$ cat config.mk
export PLATFORM = ihp-sg13g2
export DESIGN_NAME = jt7759_seq
export DESIGN_NICKNAME = d
export VERILOG_FILES = /design/src/rtl/jt7759_seq.sv
export SDC_FILE = /design/constraint.sdc
export NUM_CORES = 1
export LEC_CHECK = 0
export ABC_AREA = 1
export BUFFER_PORTS_ARGS = -buffer_cell sg13g2_buf_2
export CORE_UTILIZATION = 45
export CTS_CLUSTER_DIAMETER = 150
export DETAILED_ROUTE_END_ITERATION = 7
export GPL_TIMING_DRIVEN = 0
export MAX_ROUTING_LAYER = Metal4
export PLACE_DENSITY = 0.67
export SETUP_SLACK_MARGIN = 0.15
export SLEW_MARGIN = 20
export SYNTH_ARGS = -nofsm -noshare
export SYNTH_HDL_FRONTEND = slang
export SYNTH_SLANG_ARGS = --single-unit
$ cat constraint.sdc
create_clock -name clk -period 2.9 [get_ports clk]
set_input_delay 0 -clock clk [delete_from_list [all_inputs] [get_ports clk]]
set_output_delay 0 -clock clk [all_outputs]
set_load 0.005 [all_outputs]
$ cat src/rtl/jt7759_seq.sv
// jt7759 phrase sequencer: walks block headers in sample ROM and feeds the
// ADPCM decoder one nibble per sample period, with mute/underrun tracking.
module jt7759_seq #(
  parameter int AW = 17
) (
  input  logic          clk,
  input  logic          rst_n,
  input  logic          cen,
  input  logic          cendec,
  input  logic          start,
  input  logic          stop,
  input  logic [AW-1:0] st_addr,
  output logic          rom_cs,
  output logic [AW-1:0] rom_addr,
  input  logic [7:0]    rom_data,
  input  logic          rom_ok,
  output logic [3:0]    dec_data,
  output logic          dec_we,
  output logic          dec_rst,
  output logic          muted,
  output logic          busy,
  output logic          done,
  output logic          underrun
);

  // state   | meaning
  // IDLE    | no phrase active, decoder muted
  // HDR     | fetching a block header byte
  // LEN     | fetching the nibble count of a counted block
  // SIL     | muted for silcnt+1 sample periods
  // PLAY    | delivering nibbles, one per sample event
  // END     | end header seen, done pulse, back to IDLE
  typedef enum logic [2:0] {
    ST_IDLE, ST_HDR, ST_LEN, ST_SIL, ST_PLAY, ST_END
  } state_t;

  state_t          state, state_nxt;
  logic            rom_cs_nxt;
  logic [AW-1:0]   rom_addr_nxt;
  logic [3:0]      dec_data_nxt;
  logic            dec_we_nxt, dec_rst_nxt, muted_nxt, busy_nxt, done_nxt, underrun_nxt;
  logic [5:0]      div, div_nxt, cnt, cnt_nxt, silcnt, silcnt_nxt;
  logic [8:0]      nrem, nrem_nxt;
  logic [7:0]      bbuf, bbuf_nxt, cur_byte;
  logic            bvalid, bvalid_nxt, half, half_nxt;
  logic            tick, ev, got, want, have, cur_lo;

  assign tick = cen & cendec;
  assign ev   = tick && (cnt == div);
  assign got  = rom_cs & rom_ok;
  assign want = (state == ST_HDR) || (state == ST_LEN) ||
                ((state == ST_PLAY) && !bvalid && (nrem != 9'd0));

  always_comb begin
    state_nxt    = state;
    rom_cs_nxt   = rom_cs;
    rom_addr_nxt = rom_addr;
    dec_data_nxt = dec_data;
    dec_we_nxt   = 1'b0;
    dec_rst_nxt  = 1'b0;
    done_nxt     = 1'b0;
    underrun_nxt = underrun;
    div_nxt      = div;
    silcnt_nxt   = silcnt;
    nrem_nxt     = nrem;
    bbuf_nxt     = bbuf;
    bvalid_nxt   = bvalid;
    half_nxt     = half;
    have         = bvalid | got;
    cur_byte     = bvalid ? bbuf : rom_data;
    cur_lo       = bvalid & half;
    cnt_nxt      = cnt;
    if (tick) cnt_nxt = ev ? 6'd0 : cnt + 6'd1;

    if (got) begin
      rom_cs_nxt   = 1'b0;
      rom_addr_nxt = rom_addr + {{(AW-1){1'b0}}, 1'b1};
    end else if (!rom_cs && want) begin
      rom_cs_nxt = 1'b1;
    end

    case (state)
      ST_HDR: if (got) begin
        cnt_nxt = 6'd0;
        case (rom_data[7:6])
          2'b00: begin silcnt_nxt = rom_data[5:0]; state_nxt = ST_SIL; end
          2'b01: begin div_nxt = rom_data[5:0]; nrem_nxt = 9'd256; state_nxt = ST_PLAY; end
          2'b10: begin div_nxt = rom_data[5:0]; state_nxt = ST_LEN; end
          default: begin done_nxt = 1'b1; state_nxt = ST_END; end
        endcase
      end
      ST_LEN: if (got) begin
        nrem_nxt  = {1'b0, rom_data} + 9'd1;
        state_nxt = ST_PLAY;
      end
      ST_SIL: if (ev) begin
        if (silcnt == 6'd0) state_nxt = ST_HDR;
        else silcnt_nxt = silcnt - 6'd1;
      end
      ST_PLAY: begin
        if (nrem == 9'd0) begin
          // an odd count leaves the low nibble unplayed; it is simply dropped
          state_nxt  = ST_HDR;
          bvalid_nxt = 1'b0;
          half_nxt   = 1'b0;
        end else if (ev) begin
          if (have) begin
            // a byte landing on the event edge is played straight from rom_data
            dec_data_nxt = cur_lo ? cur_byte[3:0] : cur_byte[7:4];
            dec_we_nxt   = 1'b1;
            nrem_nxt     = nrem - 9'd1;
            if (cur_lo || (nrem == 9'd1)) begin
              bvalid_nxt = 1'b0;
              half_nxt   = 1'b0;
            end else begin
              bbuf_nxt   = cur_byte;
              bvalid_nxt = 1'b1;
              half_nxt   = 1'b1;
            end
          end else begin
            underrun_nxt = 1'b1;
          end
        end else if (got) begin
          bbuf_nxt   = rom_data;
          bvalid_nxt = 1'b1;
          half_nxt   = 1'b0;
        end
      end
      ST_END: state_nxt = ST_IDLE;
      default: state_nxt = ST_IDLE;
    endcase

    if (start) begin
      state_nxt    = ST_HDR;
      rom_cs_nxt   = 1'b1;
      rom_addr_nxt = st_addr;
      dec_rst_nxt  = 1'b1;
      dec_we_nxt   = 1'b0;
      done_nxt     = 1'b0;
      underrun_nxt = 1'b0;
      bvalid_nxt   = 1'b0;
      half_nxt     = 1'b0;
    end else if (stop) begin
      state_nxt  = ST_IDLE;
      rom_cs_nxt = 1'b0;
      dec_we_nxt = 1'b0;
      done_nxt   = 1'b0;
      bvalid_nxt = 1'b0;
      half_nxt   = 1'b0;
    end

    busy_nxt  = (state_nxt != ST_IDLE);
    muted_nxt = (state_nxt == ST_PLAY) ? (muted & ~dec_we_nxt) : 1'b1;
  end

  always_ff @(posedge clk or negedge rst_n) begin
    if (!rst_n) begin
      state    <= ST_IDLE;
      rom_cs   <= 1'b0;
      rom_addr <= '0;
      dec_data <= 4'd0;
      dec_we   <= 1'b0;
      dec_rst  <= 1'b0;
      muted    <= 1'b1;
      busy     <= 1'b0;
      done     <= 1'b0;
      underrun <= 1'b0;
      div      <= 6'd0;
      cnt      <= 6'd0;
      silcnt   <= 6'd0;
      nrem     <= 9'd0;
      bbuf     <= 8'd0;
      bvalid   <= 1'b0;
      half     <= 1'b0;
    end else begin
      state    <= state_nxt;
      rom_cs   <= rom_cs_nxt;
      rom_addr <= rom_addr_nxt;
      dec_data <= dec_data_nxt;
      dec_we   <= dec_we_nxt;
      dec_rst  <= dec_rst_nxt;
      muted    <= muted_nxt;
      busy     <= busy_nxt;
      done     <= done_nxt;
      underrun <= underrun_nxt;
      div      <= div_nxt;
      cnt      <= cnt_nxt;
      silcnt   <= silcnt_nxt;
      nrem     <= nrem_nxt;
      bbuf     <= bbuf_nxt;
      bvalid   <= bvalid_nxt;
      half     <= half_nxt;
    end
  end

endmodule

$ cat ihp-sg13g2_excerpts/config.mk
# From ihp-sg13g2/config.mk (excerpt)
# A value set with ?= is a default, which the design's own settings replace.
export DONT_USE_CELLS += \
sg13g2_lgcp_1 \
sg13g2_sighold \
sg13g2_slgcp_1 \
sg13g2_dfrbp_2
export MIN_ROUTING_LAYER    ?= Metal2
export MAX_ROUTING_LAYER    ?= Metal5
$ cat ihp-sg13g2_excerpts/tech.lef
# From ihp-sg13g2/lef/sg13g2_tech.lef (excerpt)
LAYER Metal1
  TYPE ROUTING ;
  DIRECTION HORIZONTAL ;
  PITCH 0.42 ;
  WIDTH 0.16 ;
END Metal1
LAYER Metal2
  TYPE ROUTING ;
  DIRECTION VERTICAL ;
  PITCH 0.48 ;
  WIDTH 0.20 ;
END Metal2
LAYER Metal3
  TYPE ROUTING ;
  DIRECTION HORIZONTAL ;
  PITCH 0.42 ;
  WIDTH 0.20 ;
END Metal3
LAYER Metal4
  TYPE ROUTING ;
  DIRECTION VERTICAL ;
  PITCH 0.48 ;
  WIDTH 0.20 ;
END Metal4
LAYER Metal5
  TYPE ROUTING ;
  DIRECTION HORIZONTAL ;
  PITCH 0.42 ;
  WIDTH 0.20 ;
END Metal5
# From ihp-sg13g2/lef/sg13g2_stdcell.lef (excerpt)
SITE CoreSite
  CLASS CORE ;
  SIZE 0.48 BY 3.78 ;
END CoreSite
$ cat ihp-sg13g2_excerpts/setRC.tcl
# From ihp-sg13g2/setRC.tcl (excerpt)
# Resistance in kohm and capacitance in pF, per um of wire. Final timing uses extracted values instead.
set_layer_rc -layer Metal2 -resistance 2.53519E-03 -capacitance 1.69121E-04
set_layer_rc -layer Metal3 -resistance 1.54329E-03 -capacitance 1.82832E-04
set_layer_rc -layer Metal4 -resistance 6.31424E-04 -capacitance 1.66454E-04
set_layer_rc -layer Metal5 -resistance 6.84051E-04 -capacitance 8.57431E-05
set_wire_rc -signal -resistance 2.07259E-03 -capacitance 1.73072E-04
set_wire_rc -clock -resistance 2.48603E-03 -capacitance 1.44812E-04
$ cat ihp-sg13g2_excerpts/cells.lib
/* Parts of the Liberty data used for synthesis and timing (excerpt, values as in the source). It
   holds, for a selection of cell families, the type with the most instances after synthesis of run
   1. It also covers part of the worst setup path after layout of run 1. Delay tables are given for
   some arcs of that path, cut to the rows and columns near its slews and loads. Where several
   tables fit an arc's edges, the slowest sets its delay; tables that set no delay on this path are
   left out. Other cells, attributes and tables are omitted. */
/* ihp-sg13g2/lib/sg13g2_stdcell_typ_1p20V_25C.lib */
library (sg13g2_stdcell_typ_1p20V_25C) {
  delay_model : table_lookup;
  capacitive_load_unit (1,pf);
  leakage_power_unit : "1pW";
  time_unit : "1ns";
  voltage_unit : "1V";
  nom_temperature : 25;
  nom_voltage : 1.2;
  operating_conditions (sg13g2_stdcell_typ_1p20V_25C) {
    process : 1;
    temperature : 25;
    voltage : 1.2;
  }
  lu_table_template (TIMING_DELAY_7x7ds1) {
    variable_1 : input_net_transition;
    variable_2 : total_output_net_capacitance;
  }
  cell (sg13g2_a21o_1) {
    area : 12.7008;
    pin (X) {
      direction : "output";
      function : "((A1*A2)+B1)";
      max_capacitance : 0.3;
      timing () {
        related_pin : "B1";
        timing_sense : positive_unate;
        timing_type : combinational;
        when : "(A1 * !A2)";
        cell_fall (TIMING_DELAY_7x7ds1) {
          index_1 ("0.0966, 0.174");
          index_2 ("0.001, 0.0234");
          values ( \
            "0.12255, 0.187535", \
            "0.146158, 0.212662" \
          );
        }
      }
    }
    pin (A1) {
      direction : "input";
      capacitance : 0.00271758;
      rise_capacitance : 0.00270998;
      fall_capacitance : 0.00272519;
    }
    pin (A2) {
      direction : "input";
      capacitance : 0.00280734;
      rise_capacitance : 0.00285139;
      fall_capacitance : 0.00276328;
    }
    pin (B1) {
      direction : "input";
      capacitance : 0.00263163;
      rise_capacitance : 0.00269596;
      fall_capacitance : 0.00256731;
    }
  }
  cell (sg13g2_dfrbpq_1) {
    area : 48.9888;
    cell_leakage_power : 510.516;
    pin (Q) {
      direction : "output";
      function : "IQ";
      max_capacitance : 0.3;
    }
    pin (CLK) {
      direction : "input";
      capacitance : 0.00276968;
      rise_capacitance : 0.00296935;
      fall_capacitance : 0.00253673;
    }
    pin (D) {
      direction : "input";
      capacitance : 0.00141962;
      rise_capacitance : 0.00140953;
      fall_capacitance : 0.00142972;
    }
    pin (RESET_B) {
      direction : "input";
      capacitance : 0.00508666;
      rise_capacitance : 0.00509659;
      fall_capacitance : 0.00507838;
    }
    ff (IQ,IQN) {
      clear : "RESET_B'";
      clocked_on : "CLK";
      next_state : "D";
    }
  }
  cell (sg13g2_dlygate4sd3_1) {
    area : 16.3296;
    pin (X) {
      direction : "output";
      function : "A";
      max_capacitance : 0.3;
      timing () {
        related_pin : "A";
        timing_sense : positive_unate;
        timing_type : combinational;
        cell_fall (TIMING_DELAY_7x7ds1) {
          index_1 ("0.0186, 0.0966");
          index_2 ("0.001, 0.0234");
          values ( \
            "0.35893, 0.437052", \
            "0.402075, 0.480173" \
          );
        }
      }
    }
    pin (A) {
      direction : "input";
      capacitance : 0.00150175;
      rise_capacitance : 0.00148316;
      fall_capacitance : 0.00152035;
    }
  }
  cell (sg13g2_nand2_1) {
    area : 7.2576;
    cell_leakage_power : 81.2456;
    pin (Y) {
      direction : "output";
      function : "!(A*B)";
      max_capacitance : 0.3;
    }
    pin (A) {
      direction : "input";
      capacitance : 0.00288593;
      rise_capacitance : 0.00292764;
      fall_capacitance : 0.00284422;
    }
    pin (B) {
      direction : "input";
      capacitance : 0.00297812;
      rise_capacitance : 0.00309603;
      fall_capacitance : 0.0028602;
    }
  }
  cell (sg13g2_nand3_1) {
    area : 9.072;
    pin (Y) {
      direction : "output";
      function : "!(A*B*C)";
      max_capacitance : 0.3;
      timing () {
        related_pin : "A";
        timing_sense : negative_unate;
        timing_type : combinational;
        cell_fall (TIMING_DELAY_7x7ds1) {
          index_1 ("0.0186, 0.0966");
          index_2 ("0.001, 0.0234, 0.039");
          values ( \
            "0.0439296, 0.180243, 0.273306", \
            "0.0694206, 0.217081, 0.310674" \
          );
        }
      }
    }
    pin (A) {
      direction : "input";
      capacitance : 0.00287977;
      rise_capacitance : 0.00291574;
      fall_capacitance : 0.0028438;
    }
    pin (B) {
      direction : "input";
      capacitance : 0.00300949;
      rise_capacitance : 0.00311491;
      fall_capacitance : 0.00290407;
    }
    pin (C) {
      direction : "input";
      capacitance : 0.00297917;
      rise_capacitance : 0.00310025;
      fall_capacitance : 0.00285809;
    }
  }
  cell (sg13g2_nor4_1) {
    area : 10.8864;
    pin (Y) {
      direction : "output";
      function : "!(A+B+C+D)";
      max_capacitance : 0.3;
      timing () {
        related_pin : "D";
        timing_sense : negative_unate;
        timing_type : combinational;
        cell_rise (TIMING_DELAY_7x7ds1) {
          index_1 ("0.0186, 0.0966");
          index_2 ("0.001, 0.0234");
          values ( \
            "0.0712824, 0.340684", \
            "0.0957404, 0.36616" \
          );
        }
      }
    }
    pin (A) {
      direction : "input";
      capacitance : 0.00298675;
      rise_capacitance : 0.0029524;
      fall_capacitance : 0.00302109;
    }
    pin (B) {
      direction : "input";
      capacitance : 0.003003;
      rise_capacitance : 0.00299387;
      fall_capacitance : 0.00301212;
    }
    pin (C) {
      direction : "input";
      capacitance : 0.00297233;
      rise_capacitance : 0.00298617;
      fall_capacitance : 0.00295848;
    }
    pin (D) {
      direction : "input";
      capacitance : 0.00283259;
      rise_capacitance : 0.00292446;
      fall_capacitance : 0.00274073;
    }
  }
  cell (sg13g2_o21ai_1) {
    area : 9.072;
    cell_leakage_power : 126.64;
    pin (Y) {
      direction : "output";
      function : "!((A1+A2)*B1)";
      max_capacitance : 0.3;
    }
    pin (A1) {
      direction : "input";
      capacitance : 0.00337155;
      rise_capacitance : 0.00346418;
      fall_capacitance : 0.00327892;
    }
    pin (A2) {
      direction : "input";
      capacitance : 0.0033406;
      rise_capacitance : 0.00352754;
      fall_capacitance : 0.00315366;
    }
    pin (B1) {
      direction : "input";
      capacitance : 0.00320963;
      rise_capacitance : 0.00329962;
      fall_capacitance : 0.00311964;
    }
  }
}
Yosys cells after proc, flatten, opt, wreduce, memory -nomap -nowiden
Index checks and enable logic that the tools add are counted.
{"block": "word_totals", "regBits": 68, "in_bits": 32, "out_inout_bits": 28, "wordCells": 153}
{"block": "op_classes", "addsub": 5, "n_eq_ne": 23, "muxes": 69, "bitwise_logic": 7, "n_reduce_logical": 32}
{"cell": "$mux W9", "n": 6}
{"cell": "$mux W6", "n": 8}
{"cell": "$mux W8", "n": 5}
{"cell": "$mux W1", "n": 36}
{"cell": "$mux W17", "n": 2}
{"cell": "$pmux W9 S3", "n": 1}
{"cell": "$mux W3", "n": 7}
{"cell": "$ne A2 B2 Y1 const B", "n": 10}
{"cell": "$add A17 B1 Y17 const B", "n": 1}
{"cell": "$pmux W3 S4", "n": 1}
{"cell": "$pmux W6 S2", "n": 1}
{"cell": "$reduce_and A5 Y1", "n": 2}
{"cell": "$reduce_bool A2 Y1", "n": 5}
{"cell": "$add A8 B1 Y9 const B", "n": 1}
{"cell": "$eq A9 B1 Y1 const B", "n": 1}
{"cell": "$logic_not A9 Y1", "n": 1}
{"cell": "$pmux W3 S3", "n": 1}
{"cell": "$reduce_bool A3 Y1", "n": 3}
{"cell": "$reduce_bool A9 Y1", "n": 1}
{"cell": "$sub A9 B1 Y9 const B", "n": 1}
{"cell": "$reduce_and A4 Y1", "n": 2}
{"cell": "$reduce_and A7 Y1", "n": 1}
{"cell": "$add A6 B1 Y6 const B", "n": 1}
{"cell": "$eq A3 B2 Y1 const B", "n": 2}
{"cell": "other kinds (22)", "n": 36}

Longest topological paths before layout
Gate-level depths: netlist of run 1.
{"block": "logic_depth", "depth_word": 11, "depth_mapped": 14, "ltp_nobuf": 14}

Least setup slack after synthesis of run 1
No wires, ideal clock.
{"block": "synth_timing", "path_type": "register -> register", "from": "reg rom_addr[0]", "to": "reg rom_addr[16]", "setup_ns": 0.119, "arrival_ns": 1.440, "required_ns": 2.781, "path_slack_ns": 1.341, "path_stages_with_launch": 11, "n_path_buf": 0, "synth_period_minus_slack_ns": 1.559, "path_cell_list": "dfrbpq_1 > nand2_2 > nor3_2 > nand4_1 > nor3_2 > nand4_1 > nor3_2 > nand3_1 > nand2b_2 > nand3_1 > nand2_1"}
{"block": "synth_between", "elab_chain_cells": 3}
{"item": "start: declaration", "line": "14", "source": "output logic [AW-1:0] rom_addr,"}
{"item": "start signal: assignment", "line": "178", "source": "rom_addr <= rom_addr_nxt;"}
{"item": "$add A17 B1 Y17", "line": "77", "source": "rom_addr_nxt = rom_addr + {{(AW-1){1'b0}}, 1'b1};"}
{"item": "$mux W17", "line": "75", "source": "if (got) begin"}
{"item": "$mux W17", "line": "133", "source": "if (start) begin"}
Every way passes these cells. The select of a mux whose other input is x is not followed.
A chain may end at the register's enable or synchronous reset.

Final worst setup path of run 1
{"block": "layout_timing", "from": "in cen", "to": "reg nrem[6]"}
{"block": "layout_between", "elab_chain_cells": 4}
{"item": "start: declaration", "line": "8", "source": "input logic cen,"}
{"item": "$and A1 B1 Y1", "line": "48", "source": "assign tick = cen & cendec;"}
{"item": "$logic_and A1 B1 Y1", "line": "49", "source": "assign ev = tick && (cnt == div);"}
{"item": "$ne A2 B2 Y1 (no line)"}
{"item": "$reduce_and A7 Y1 (no line)"}
{"item": "end signal: assignment", "line": "189", "source": "nrem <= nrem_nxt;"}
{"item": "end: declaration", "line": "43", "source": "logic [8:0] nrem, nrem_nxt;"}
Every way passes these cells.

Use of the excerpt's cells after synthesis of run 1
{"lib_cell": "dfrbpq_1", "n": 68, "total_area_um2": 3331.2}
{"lib_cell": "o21ai_1", "n": 66, "total_area_um2": 598.8}
{"lib_cell": "nand2_1", "n": 61, "total_area_um2": 442.7}
{"lib_cell": "nand3_1", "n": 15, "total_area_um2": 136.1}
{"lib_cell": "a21o_1", "n": 7, "total_area_um2": 88.9}
{"lib_cell": "nor4_1", "n": 3, "total_area_um2": 32.7}
{"lib_cell": "other types (23)", "n": 239, "total_area_um2": 2022.1}
{"lib_cell": "total", "n": 459, "total_area_um2": 6652.5}

Cell delays on the worst setup path of the routed design of run 1
Extracted parasitics: loads include the wires, and delays are computed at the effective capacitance, not at the whole load.
{"block": "layout_path_start", "path_type": "input -> register", "input_arrival_ns": 0.0000}
{"lib_cell": "dlygate4sd3_1", "arc": "A -> X", "edges": "rise -> rise", "wire_delay_in_ns": 0.0000, "input_transition_ns": 0.0001, "load_cap_pF": 0.0040, "arc_delay_ns": 0.3458}
{"lib_cell": "buf_2", "arc": "A -> X", "edges": "rise -> rise", "wire_delay_in_ns": 0.0000, "input_transition_ns": 0.0380, "load_cap_pF": 0.0036, "arc_delay_ns": 0.0693}
{"lib_cell": "nand2_1", "arc": "A -> Y", "edges": "rise -> fall", "wire_delay_in_ns": 0.0000, "input_transition_ns": 0.0206, "load_cap_pF": 0.0021, "arc_delay_ns": 0.0352}
{"lib_cell": "dlygate4sd3_1", "arc": "A -> X", "edges": "fall -> fall", "wire_delay_in_ns": 0.0000, "input_transition_ns": 0.0246, "load_cap_pF": 0.0035, "arc_delay_ns": 0.3710}
{"lib_cell": "inv_1", "arc": "A -> Y", "edges": "fall -> rise", "wire_delay_in_ns": 0.0000, "input_transition_ns": 0.0384, "load_cap_pF": 0.0122, "arc_delay_ns": 0.0606}
{"lib_cell": "nand3_1", "arc": "A -> Y", "edges": "rise -> fall", "wire_delay_in_ns": 0.0001, "input_transition_ns": 0.0590, "load_cap_pF": 0.0038, "arc_delay_ns": 0.0749}
{"lib_cell": "nor4_1", "arc": "D -> Y", "edges": "fall -> rise", "wire_delay_in_ns": 0.0000, "input_transition_ns": 0.0612, "load_cap_pF": 0.0038, "arc_delay_ns": 0.1184}
{"lib_cell": "and2_1", "arc": "A -> X", "edges": "rise -> rise", "wire_delay_in_ns": 0.0000, "input_transition_ns": 0.1272, "load_cap_pF": 0.0060, "arc_delay_ns": 0.1223}
{"lib_cell": "buf_1", "arc": "A -> X", "edges": "rise -> rise", "wire_delay_in_ns": 0.0000, "input_transition_ns": 0.0398, "load_cap_pF": 0.0226, "arc_delay_ns": 0.1220}
{"lib_cell": "inv_1", "arc": "A -> Y", "edges": "rise -> fall", "wire_delay_in_ns": 0.0004, "input_transition_ns": 0.0991, "load_cap_pF": 0.0377, "arc_delay_ns": 0.1533}
{"lib_cell": "o21ai_1", "arc": "A2 -> Y", "edges": "fall -> rise", "wire_delay_in_ns": 0.0005, "input_transition_ns": 0.1282, "load_cap_pF": 0.0035, "arc_delay_ns": 0.1154}
{"lib_cell": "nand2_1", "arc": "B -> Y", "edges": "rise -> fall", "wire_delay_in_ns": 0.0000, "input_transition_ns": 0.0875, "load_cap_pF": 0.0215, "arc_delay_ns": 0.1518}
{"lib_cell": "buf_2", "arc": "A -> X", "edges": "fall -> fall", "wire_delay_in_ns": 0.0004, "input_transition_ns": 0.1372, "load_cap_pF": 0.0134, "arc_delay_ns": 0.1270}
{"lib_cell": "buf_1", "arc": "A -> X", "edges": "fall -> fall", "wire_delay_in_ns": 0.0001, "input_transition_ns": 0.0362, "load_cap_pF": 0.0369, "arc_delay_ns": 0.1454}
{"lib_cell": "a21o_1", "arc": "B1 -> X", "edges": "fall -> fall", "wire_delay_in_ns": 0.0007, "input_transition_ns": 0.1194, "load_cap_pF": 0.0043, "arc_delay_ns": 0.1391}
{"lib_cell": "o21ai_1", "arc": "B1 -> Y", "edges": "fall -> rise", "wire_delay_in_ns": 0.0000, "input_transition_ns": 0.0322, "load_cap_pF": 0.0035, "arc_delay_ns": 0.0395}
{"block": "layout_path_end", "arrival_ns": 2.1936, "required_ns": 3.1019, "path_slack_ns": 0.9084}

==> metrics.txt, run 1 <==
H-tree level count=4; diode count=0; Final Routed Wirelength=14,340 um; vias in the first global route=3,584; max-cap violations=0; DP Area=7377 sq um; register share of total power=slightly below 60%; Synth Net Count=roughly 490; Worst-path clk slew=about 0.03 ns; compound-cell area share of the yosys netlist=18.70%; share of layout cells above drive strength 1=14.59%; max_slew headroom=approximately nine tenths; die width=between 150 and 200 um; DR WL/cell=23.79 um; CTS Root Cell=buf_4; Final Skew=roughly 0.0043 ns; worst r2r src=nrem[0]; Util after Layout=around three fifths; kind of critical path=in2reg; Core ar.=between 10,000 and 15,000 sq um; hold-fix buffer count after cts=30; die area=about 25,000 sq um; cells on worst reg2reg path=15; Final GP Congestion=0.6834; leading cell type in the layout, fill and taps excluded=inv_1; status=finished, violations left; cell count after synthesis=459; first-pass iteration count of the detailed router=5; well tap count=0; largest net degree at the start of global routing=17; Non-Filler Instances=between 600 and 700; GRT Residual Overflow=0; Pint=1985 uW; Yosys reg bits=just under 70; crit path from=cen; mux cell area share after synthesis=0%; xor and xnor area share after synthesis=about 2.8%; filler instances=approximately 790; final setup vio count=0; Port Buffers=59; sequential fraction of the synthesis area=about 50%; Cells after DPL=~540; clk sinks=68; Worst Path Required=3.10 ns; Hold WS=between 0.02 and 0.03 ns; most frequent cells in the layout=inv_1 (73), dfrbpq_1 (68), o21ai_1 (66); GRT Total Usage=a little under an eighth; Num CTS Buffers=17; Final min period=1.992 ns; worst flop-to-flop path endpoint=nrem[7]; VDD IR max=~3.5 mV; Ys Warns=1; Comb power frac=around an eighth; clock tree from TritonCTS=done; total power divided by cell area=between 200 and 300 nW/um^2; via count=roughly 3,600; crit path to=nrem[6]; failing checks=fanout limit; Synth Cell Area=roughly 6700 sq um; setup slack, reg-to-reg=around 0.95 ns; sw power=~500 uW; cell row count=31; HP Class=in2reg; final instance area=about 8300 sq um; Starting DRT DRC Count=between 200 and 250; Post-CTS Setup Bufs=0; # IOs=60; first-pass GRT wire length=between 20,000 and 25,000 um; Clk Latency, worst-skew pair=0.34 ns; leakage dissipation=0.4100 uW; CTS Buffer Depth=2; via density per instance=5.930; largest family of logic cells by synthesized area=simple AND/OR/NAND/NOR gates; Peak Freq=about 500 MHz; Final Hold Fails=0; period utilization=between 60% and 70%; P&R area growth vs syn=25.12%; WHS Path Cells=5; max-fanout violation count=1; CP max FO=8; setup total negative slack=0 ns; die height=about 160 um; Post-DRT Antenna Nets=0; post-CTS sizing=0; RSZ-0062 raised after global routing=false; crit end category=flip-flop; Detailed Place HPWL=approximately 11,000 um; Initial Util=between 40% and 50%; sw frac=20.25%; post-detailed-route DRC marker count=0; dominant synthesized flop cell=dfrbpq_1; Startpoint Class=input port; synthesized area per cell=approximately 14 sq um; Clk pwr share=between 20 and 30%; simple-gate share of the synthesized area=between 20 and 25%; number of distinct library cells after synthesis=29; antenna violations before repair=0; crit path DAT=~2.2 ns; worst slew pin tran=roughly 0.29 ns; nets=approximately 630; max-slew violations=0
[logic make-up (layout without fill, tap and decap cells)]
family | Yosys count | in the layout
buf+inv | 74 | 218
flops | 68 | 68
simple gates | 175 | 175
xor+xnor | 13 | 13
compound gates | 129 | 129
[worst max-delay path, stage by stage]
cell and delay, ns:
dlygate4sd3_1 0.35, buf_2 0.07, nand2_1 0.04, dlygate4sd3_1 0.37
inv_1 0.06, nand3_1 0.07, nor4_1 0.12, and2_1 0.12
buf_1 0.12, inv_1 0.15, o21ai_1 0.12, nand2_1 0.15
buf_2 0.13, buf_1 0.15, a21o_1 0.14, o21ai_1 0.04
[through the flow]
step | total power (uW) | worst slack (ns)
floorplan | 1652 | 1.341
global placement | 1750 | 1.074
detailed placement | 1771 | 1.014
CTS | 2504 | 0.9168
global route | 2594 | 0.6822
finish | 2490 | 0.9084
[cell usage after synthesis (2+ instances only)]
cell	count	area, sq um
nor3_2	4	65.32
nor4_1	3	32.66
buf_1	8	58.06
a22oi_1	24	260.4
nor2b_1	6	54.43
inv_1	61	332.0
nor2_1	50	362.9
xor2_1	6	87.09
o21ai_1	66	598.8
buf_4	2	29.03
nand3_1	15	136.1
nand2_1	61	442.7
a21oi_1	31	281.2
nand2b_1	9	81.65
a21o_1	7	88.91
xnor2_1	7	101.6
and2_1	4	36.29
nand4_1	4	43.55
nor3_1	13	117.9
dfrbpq_1	68	3331
buf_2	2	18.14
[flip-flops by register name, indices dropped and copies added (netlist names)]
register	flops
dec_we	1
rom_addr	17
underrun	1
dec_rst	1
silcnt	6
busy	1
cnt	6
half	1
div	6
muted	1
bbuf	8
bvalid	1
nrem	9
done	1
dec_data	4
rom_cs	1
state	3
[per-layer routing]
| layer | GRT usage [%] | share of wire (%) | routed length, um |
|---|---|---|---|
| Metal4 | 0.07440 | 4.5 | 648 |
| Metal3 | 13.02 | 46 | 6539 |
| Metal2 | 20.59 | 50 | 7156 |
| Metal5 | - | 0 | 0 |
[power by group through the flow]
stage	registers [uW]	logic, uW	clock network, uW
CTS	1470	316	717
detailed placement	1480	289	0
global placement	1480	269	0
global route	1480	354	760
finish	1470	317	702
floorplan	1470	182	0
[layout make-up]
| cell class | instances | area, sq um | area share, % |
|---|---|---|---|
| clock buffer | 17 | 391.9 | 4.708 |
| timing repair buffer | 115 | 1214 | 14.58 |
| sequential | 68 | 3331 | 40.02 |
| inverter | 62 | 339.3 | 4.076 |
| buffer | 12 | 105.2 | 1.264 |
| multi-input combinational | 317 | 2878 | 34.57 |
| clock inverter | 12 | 65.32 | 0.7847 |
[worst min-delay path by stage]
stage                startpoint  endpoint  slack [ns]
global placement          start   dec_rst        0.10
global route        rom_data[7]   bbuf[7]        0.02
CTS                 rom_data[7]   nrem[7]       0.006
finish              rom_data[7]   nrem[7]        0.03
floorplan                 start   dec_rst        0.03
detailed placement        start   dec_rst        0.10
No activity file was read; power rests on OpenSTA's default activity.
==> inputs of run 2 (changes only) <==
==> constraint.sdc (replaced) <==
create_clock -name clk -period 2.05 [get_ports clk]
set_input_delay 0 -clock clk [delete_from_list [all_inputs] [get_ports clk]]
set_output_delay 0 -clock clk [all_outputs]
set_load 0.005 [all_outputs]
==> run 2 against run 1 <==
Effect of this change:
- critical endpoint is now rom_addr[16]
- the run still ends with fanout limit unresolved
- largest power group unchanged
- worst hold slack got worse by 0.0078 ns
- highest routed layer unchanged
- sequential cell count did not move
- clock-buffer cell count did not move
==> metrics.txt, run 2 (synthesized netlist as in run 1, its figures left out) <==
sw frac=20.45% (+0.20 points); Worst Path Required=2.27 ns (-0.83 ns); kind of critical path=reg2reg; failing checks=fanout limit; status=finished, violations left; largest registers=rom_addr x17, nrem x9, bbuf x8; Metal2 track utilization from global routing=20.65% (+0.056 points); setup total negative slack=0 ns (unchanged); Metal4 usage=0.07440% (unchanged); DR WL Metal4=496 um (-23%); delay-heaviest family, CP=simple AND/OR/NAND/NOR gates; first-pass GRT wire length=22,820 um (+0.16%); Clk Latency, worst-skew pair=0.34 ns (about the same); RSZ-0062 raised after global routing=false; filler instances=788 (-0.13%); Comb power frac=12.9% (+0.2 points); well tap count=0 (unchanged); die area=24,520 sq um (unchanged); max-slew violations=0 (unchanged); post-detailed-route DRC marker count=0 (unchanged); CP max FO=5 (-3); period utilization=a little over four fifths; die height=156.6 um (unchanged); clk sinks=68 (unchanged); Peak Freq=slightly below 600 MHz; GRT Total Usage=11.40% (+0.017 points); Non-Filler Instances=610 (+1.2%); crit path DAT=1.94 ns (-0.25 ns); Final Routed Wirelength=14,640 um (+2.1%); max_slew headroom=87.91% (-0.43 points); Metal3 routed WL=6666 um (+1.9%); Final Hold Fails=0 (unchanged); share of layout cells above drive strength 1=16.39% (+1.8 points); HP Class=in2reg; Pint=2812 uW (+42%); die width=156.6 um (unchanged); Starting DRT DRC Count=219 (+2.3%); grt peak-use layer=Metal2; Cells after DPL=544 (unchanged); leading cell type in the layout, fill and taps excluded=inv_1; max FFs per register=17 (unchanged); most numerous cell on the critical path=nor3_2; Metal3 usage=13.02% (unchanged); total power divided by cell area=420.5 nW/um^2 (+41%); P&R area growth vs syn=26.40%; Num CTS Buffers=17 (unchanged); leakage dissipation=0.4062 uW (-0.92%); via density per instance=5.941 (+0.18%); final setup vio count=0 (unchanged); # IOs=60 (unchanged); H-tree level count=4 (unchanged); Worst-path clk slew=0.03 ns (about the same); sw power=723.0 uW (+43%); Metal2 WL=7480 um (+4.5%); DR WL/cell=24.00 um (+0.91%); Startpoint Class=flip-flop; Final min period=between 1.5 and 2 ns; worst slew pin tran=0.3031 ns (+0.01084 ns); largest net degree at the start of global routing=17 (unchanged); Crit path largest cell delay=0.24 ns (-0.13 ns); Detailed Place HPWL=10,700 um (unchanged); register share of total power=58.9% (-0.2 points); Clk pwr share=28.2% (about the same); GRT Residual Overflow=0 (unchanged); most frequent cells in the layout=inv_1 (73), dfrbpq_1 (68), o21ai_1 (66), buf_2 (66), nand2_1 (57); Port Buffers=59 (unchanged); Final Skew=0.005802 ns (+0.001482 ns); crit end category=flip-flop; clock tree from TritonCTS=done; max-fanout violation count=1 (unchanged); Max stage delay cell, worst path=dfrbpq_1; Final GP Congestion=0.6834 (unchanged); CTS Root Cell=buf_4; Reg with most FFs=rom_addr; max-cap violations=0 (unchanged); nets=632 (+1.1%); CTS Buffer Depth=2 (unchanged); antenna violations before repair=0 (unchanged); cell row count=31 (unchanged); crit-path cells=nand2_2 -> nor3_2 -> nand4_1 -> buf_2 -> nor3_2 -> nand4_1 -> buf_2 -> nor3_2 -> nand3_1 -> nand2b_2 -> nand3_1 -> nand2_1; via count=3,624 (+1.3%); CP bufs+invs=2 (-6); VDD IR max=4.882 mV (+41%); diode count=0 (unchanged); Initial Util=46.94% (unchanged); Core ar.=14,170 sq um (unchanged); vias in the first global route=3,579 (-0.14%); first-pass iteration count of the detailed router=5 (unchanged); Post-DRT Antenna Nets=0 (unchanged)
run 2: cell count changes in the layout (fill, tap and decap cells not counted), sizes merged:
| cell | delta |
|---|---|
| buf | +7 |
run 2: power groups by stage:
stage               Sequential [uW]  Clock (uW)  Combinational (uW)
global placement               2090           0                 381
detailed placement             2100           0                 408
floorplan                      2080           0                 258
global route                   2090        1080                 508
CTS                            2080        1010                 447
finish                         2080         997                 457
run 2: cell type report:
type	instances	area [sq um]	area share [%]
buffer	12	105.2	1.251
clock buffer	17	391.9	4.660
clock inverter	12	65.32	0.7767
inverter	62	339.3	4.035
multi-input combinational	317	2903	34.52
sequential	68	3331	39.61
timing repair buffer	122	1274	15.15
run 2: per-layer routing:
layer	share of wire, %	vias up
Metal1	-	1876
Metal2	51	1661
Metal3	46	87
Metal4	3.4	0
Metal5	0	-
run 2: final timing paths:
path | startpoint | to | slack [ns] | depth (start not counted)
setup / recovery | rom_addr[0] | rom_addr[16] | 0.33 | 12
hold / removal | rom_data[7] | nrem[7] | 0.02 | 5
setup reg to reg | rom_addr[0] | rom_addr[16] | 0.33 | 12
hold reg to reg | bbuf[0] | bbuf[0] | 0.29 | 2
max in group asynchronous | rst_n | rom_addr[13] | 1.35 | 5
min in group asynchronous | rst_n | silcnt[5] | 0.13 | 3
run 2: repair_timing:
item	CTS	global route
pin swaps	0	3
setup endpoints to repair	3	26
endpoints found under the hold margin	40	0
hold buffers	30	0
gates resized for setup	1	9
setup buffers	0	7
run 2: worst reg2reg max path, stage delays in order, from the launching register on:
cell and delay (ns):
dfrbpq_1 0.24, nand2_2 0.11, nor3_2 0.16, nand4_1 0.15, buf_2 0.12, nor3_2 0.14
nand4_1 0.13, buf_2 0.11, nor3_2 0.14, nand3_1 0.14, nand2b_2 0.05, nand3_1 0.07
nand2_1 0.04
run 2: stage by stage:
stage / total power [uW] / hold WS [ns] / instance area (sq um) / utilization, % / worst slack (ns)
2_1_floorplan: 2336 / 0.03223 / 6653 / - / 0.4909
3_3_place_gp: 2476 / 0.1049 / 7189 / 50.72 / 0.2242
3_5_place_dp: 2506 / 0.1043 / 7377 / 52.05 / 0.1643
4_1_cts: 3543 / 0.005603 / 8326 / 58.74 / 0.1555
5_1_grt: 3679 / 0.02018 / 8410 / 59.33 / 0.1660
6_report: 3536 / 0.02182 / 8410 / 59.33 / 0.3342
==> inputs of run 3 (changes only) <==
--- a/config.mk
+++ b/config.mk
@@ -12,7 +12,7 @@
 export DETAILED_ROUTE_END_ITERATION = 7
 export GPL_TIMING_DRIVEN = 0
 export MAX_ROUTING_LAYER = Metal4
-export PLACE_DENSITY = 0.67
+export PLACE_DENSITY = 0.69
 export SETUP_SLACK_MARGIN = 0.15
 export SLEW_MARGIN = 20
 export SYNTH_ARGS = -nofsm -noshare
==> constraint.sdc (replaced) <==
create_clock -name clk -period 1.55 [get_ports clk]
set_input_delay 0 -clock clk [delete_from_list [all_inputs] [get_ports clk]]
set_output_delay 0 -clock clk [all_outputs]
set_load 0.005 [all_outputs]
==> run 3 against run 2 <==
Effect of this change:
- the flow still finishes with violations (fanout limit)
- clock-buffer cell count is the same
- first-iteration DRC count grew 55%
- worst setup slack lost 0.23 ns
- sequential share of layout area shrank 2.8 points
- sequential power grew 33%
- routed wire length grew 5.9%
- maximum frequency grew 19%
- non-clock buffer count grew 48
- clock power grew 32%
- combinational power grew 53%
- critical endpoint unchanged
- largest cell class unchanged
==> metrics.txt, run 3 (synthesized netlist as in run 1, its figures left out) <==
Num CTS Buffers=17 (unchanged); Starting DRT DRC Count=340 (+55%); GRT Total Usage=11.70% (+0.30 points); total power divided by cell area=525.9 nW/um^2 (+25%); Tot Pwr=4788 uW (+35%); crit end category=flip-flop; diode count=0 (unchanged); leading cell type in the layout, fill and taps excluded=buf_1; Pint=3779 uW (+34%); Final Skew=0.004956 ns (-0.0008453 ns); Reg with most FFs=rom_addr; leakage dissipation=0.3812 uW (-6.1%); Non-Filler Instances=658 (+7.9%); share of layout cells above drive strength 1=23.56% (+7.2 points); Peak Freq=691.4 MHz (+19%); DP Area=7388 sq um (+0.15%); setup slack, reg-to-reg=0.10 ns (-0.23 ns); sw power=1009 uW (+40%); H-tree level count=4 (unchanged); HP Class=in2reg; via count=3,946 (+8.9%); Hold WS=0.02087 ns (-0.0009512 ns); CTS Buffer Depth=2 (unchanged); max-slew violations=0 (unchanged); max FFs per register=17 (unchanged); P&R area growth vs syn=36.84%; first-pass GRT wire length=23,660 um (+3.7%); final setup vio count=0 (unchanged); kind of critical path=reg2reg; largest net degree at the start of global routing=17 (unchanged); crit path DAT=1.66 ns (-0.28 ns); final instance area=9105 sq um (+8.3%); well tap count=0 (unchanged); clock tree from TritonCTS=done; Cells after DPL=543 (-0.18%); Detailed Place HPWL=10,630 um (-0.67%); filler instances=714 (-9.4%); Post-DRT Antenna Nets=0 (unchanged); cells on worst reg2reg path=10 (-2); Clk pwr share=27.5% (-0.7 points); max-cap violations=0 (unchanged); # IOs=60 (unchanged); max_slew headroom=90.01% (+2.1 points); CTS Root Cell=buf_4; post-detailed-route DRC marker count=0 (unchanged); max-fanout violation count=1 (unchanged); VDD IR max=9.605 mV (+97%); period utilization=93.31% (+9.6 points); Core ar.=14,170 sq um (unchanged); die height=156.6 um (unchanged); WHS Path Cells=5 (unchanged); Worst Path Required=1.76 ns (-0.51 ns); clk sinks=68 (unchanged); Final Hold Fails=0 (unchanged); Final GP Congestion=0.6752 (-1.2%); sw frac=21.07% (+0.63 points); Final min period=1.446 ns (-0.2695 ns); CP max FO=5 (unchanged); worst slew pin tran=0.2505 ns (-0.05265 ns); most frequent cells in the layout=buf_1 (70), inv_1 (66), o21ai_1 (66), buf_2 (66), dfrbpq_1 (57); DR WL/cell=23.56 um (-1.8%); first-pass iteration count of the detailed router=4 (-1); RSZ-0062 raised after global routing=true; Final Routed Wirelength=15,510 um (+5.9%); GRT Residual Overflow=0 (unchanged); nets=680 (+7.6%); cell row count=31 (unchanged); die width=156.6 um (unchanged); register share of total power=57.8% (-1.1 points); Port Buffers=59 (unchanged); Comb power frac=14.6% (+1.7 points); via density per instance=5.997 (+0.94%); Startpoint Class=flip-flop; status=finished, violations left; antenna violations before repair=0 (unchanged); Initial Util=46.94% (unchanged); Clk Latency, worst-skew pair=0.33 ns (about the same); vias in the first global route=3,749 (+4.7%); die area=24,520 sq um (unchanged); Worst-path clk slew=0.03 ns (about the same); largest registers=rom_addr x17, nrem x9, bbuf x8; failing checks=fanout limit; setup total negative slack=0 ns (unchanged)
## run 3: cell types whose count changed in the layout (fill, tap and decap cells not counted), moves of 5 or more
cell / previous run / this run
nor2_2: 4 / 9
buf_1: 36 / 70
nand2_1: 57 / 46
nand2_2: 5 / 16
dfrbpq_2: 0 / 11
inv_1: 73 / 66
dfrbpq_1: 68 / 57
nor2_1: 47 / 42
buf_8: 16 / 24
## run 3: power by group through the flow
stage | Sequential [uW] | Clock (uW) | Combinational [uW]
CTS | 2760 | 1340 | 640
finish | 2770 | 1320 | 701
detailed placement | 2780 | 0 | 544
floorplan | 2750 | 0 | 346
global placement | 2770 | 0 | 507
global route | 2790 | 1420 | 775
## run 3: worst max-delay path, cell delays in order, from the launching register on
cell and delay (ns):
dfrbpq_2 0.21, inv_4 0.04, nor3_2 0.11, nand4_1 0.18, nor3_2 0.12, nand4_1 0.16
nor3_2 0.18, nand3_1 0.15, nand2b_2 0.06, nand3_1 0.08, nand2_1 0.04
## run 3: per-stage QoR
stage	setup WS, ns	util [%]
global route	-0.01370	64.23
CTS	0.04269	61.41
floorplan	0.02014	-
detailed placement	-0.2929	52.12
finish	0.1037	64.23
global placement	-0.2123	50.84
## run 3: layout make-up
class	instances	area [sq um]	share of cell area (%)
multi-input combinational	317	3023	33.20
timing repair buffer	170	1774	19.49
sequential	68	3351	36.81
buffer	12	128.8	1.415
clock inverter	12	65.32	0.7174
inverter	62	370.1	4.065
clock buffer	17	391.9	4.304
## run 3: timing repair
item | in CTS | in global routing
hold endpoints to repair | 38 | 1
pin swaps | 18 | 23
setup endpoints to repair | 39 | 47
setup buffers | 28 | 26
hold buffers | 31 | 1
gates resized for setup | 37 | 44
## run 3: per-layer routing
| metal | wire length (um) | vias up | track usage [%] | part of all wire [%] |
|---|---|---|---|---|
| Metal5 | 0 | - | - | 0 |
| Metal4 | 867 | 0 | 0.2790 | 5.6 |
| Metal3 | 6648 | 146 | 13.01 | 43 |
| Metal2 | 7989 | 1805 | 21.45 | 52 |
| Metal1 | - | 1995 | - | - |
## run 3: worst paths after layout
path,from,to
min in group asynchronous,rst_n,silcnt[5]
max,rom_addr[2],rom_addr[16]
min,rom_data[7],bbuf[7]
max in group asynchronous,rst_n,rom_addr[13]
max reg2reg,rom_addr[2],rom_addr[16]
min reg2reg,bbuf[0],bbuf[0]
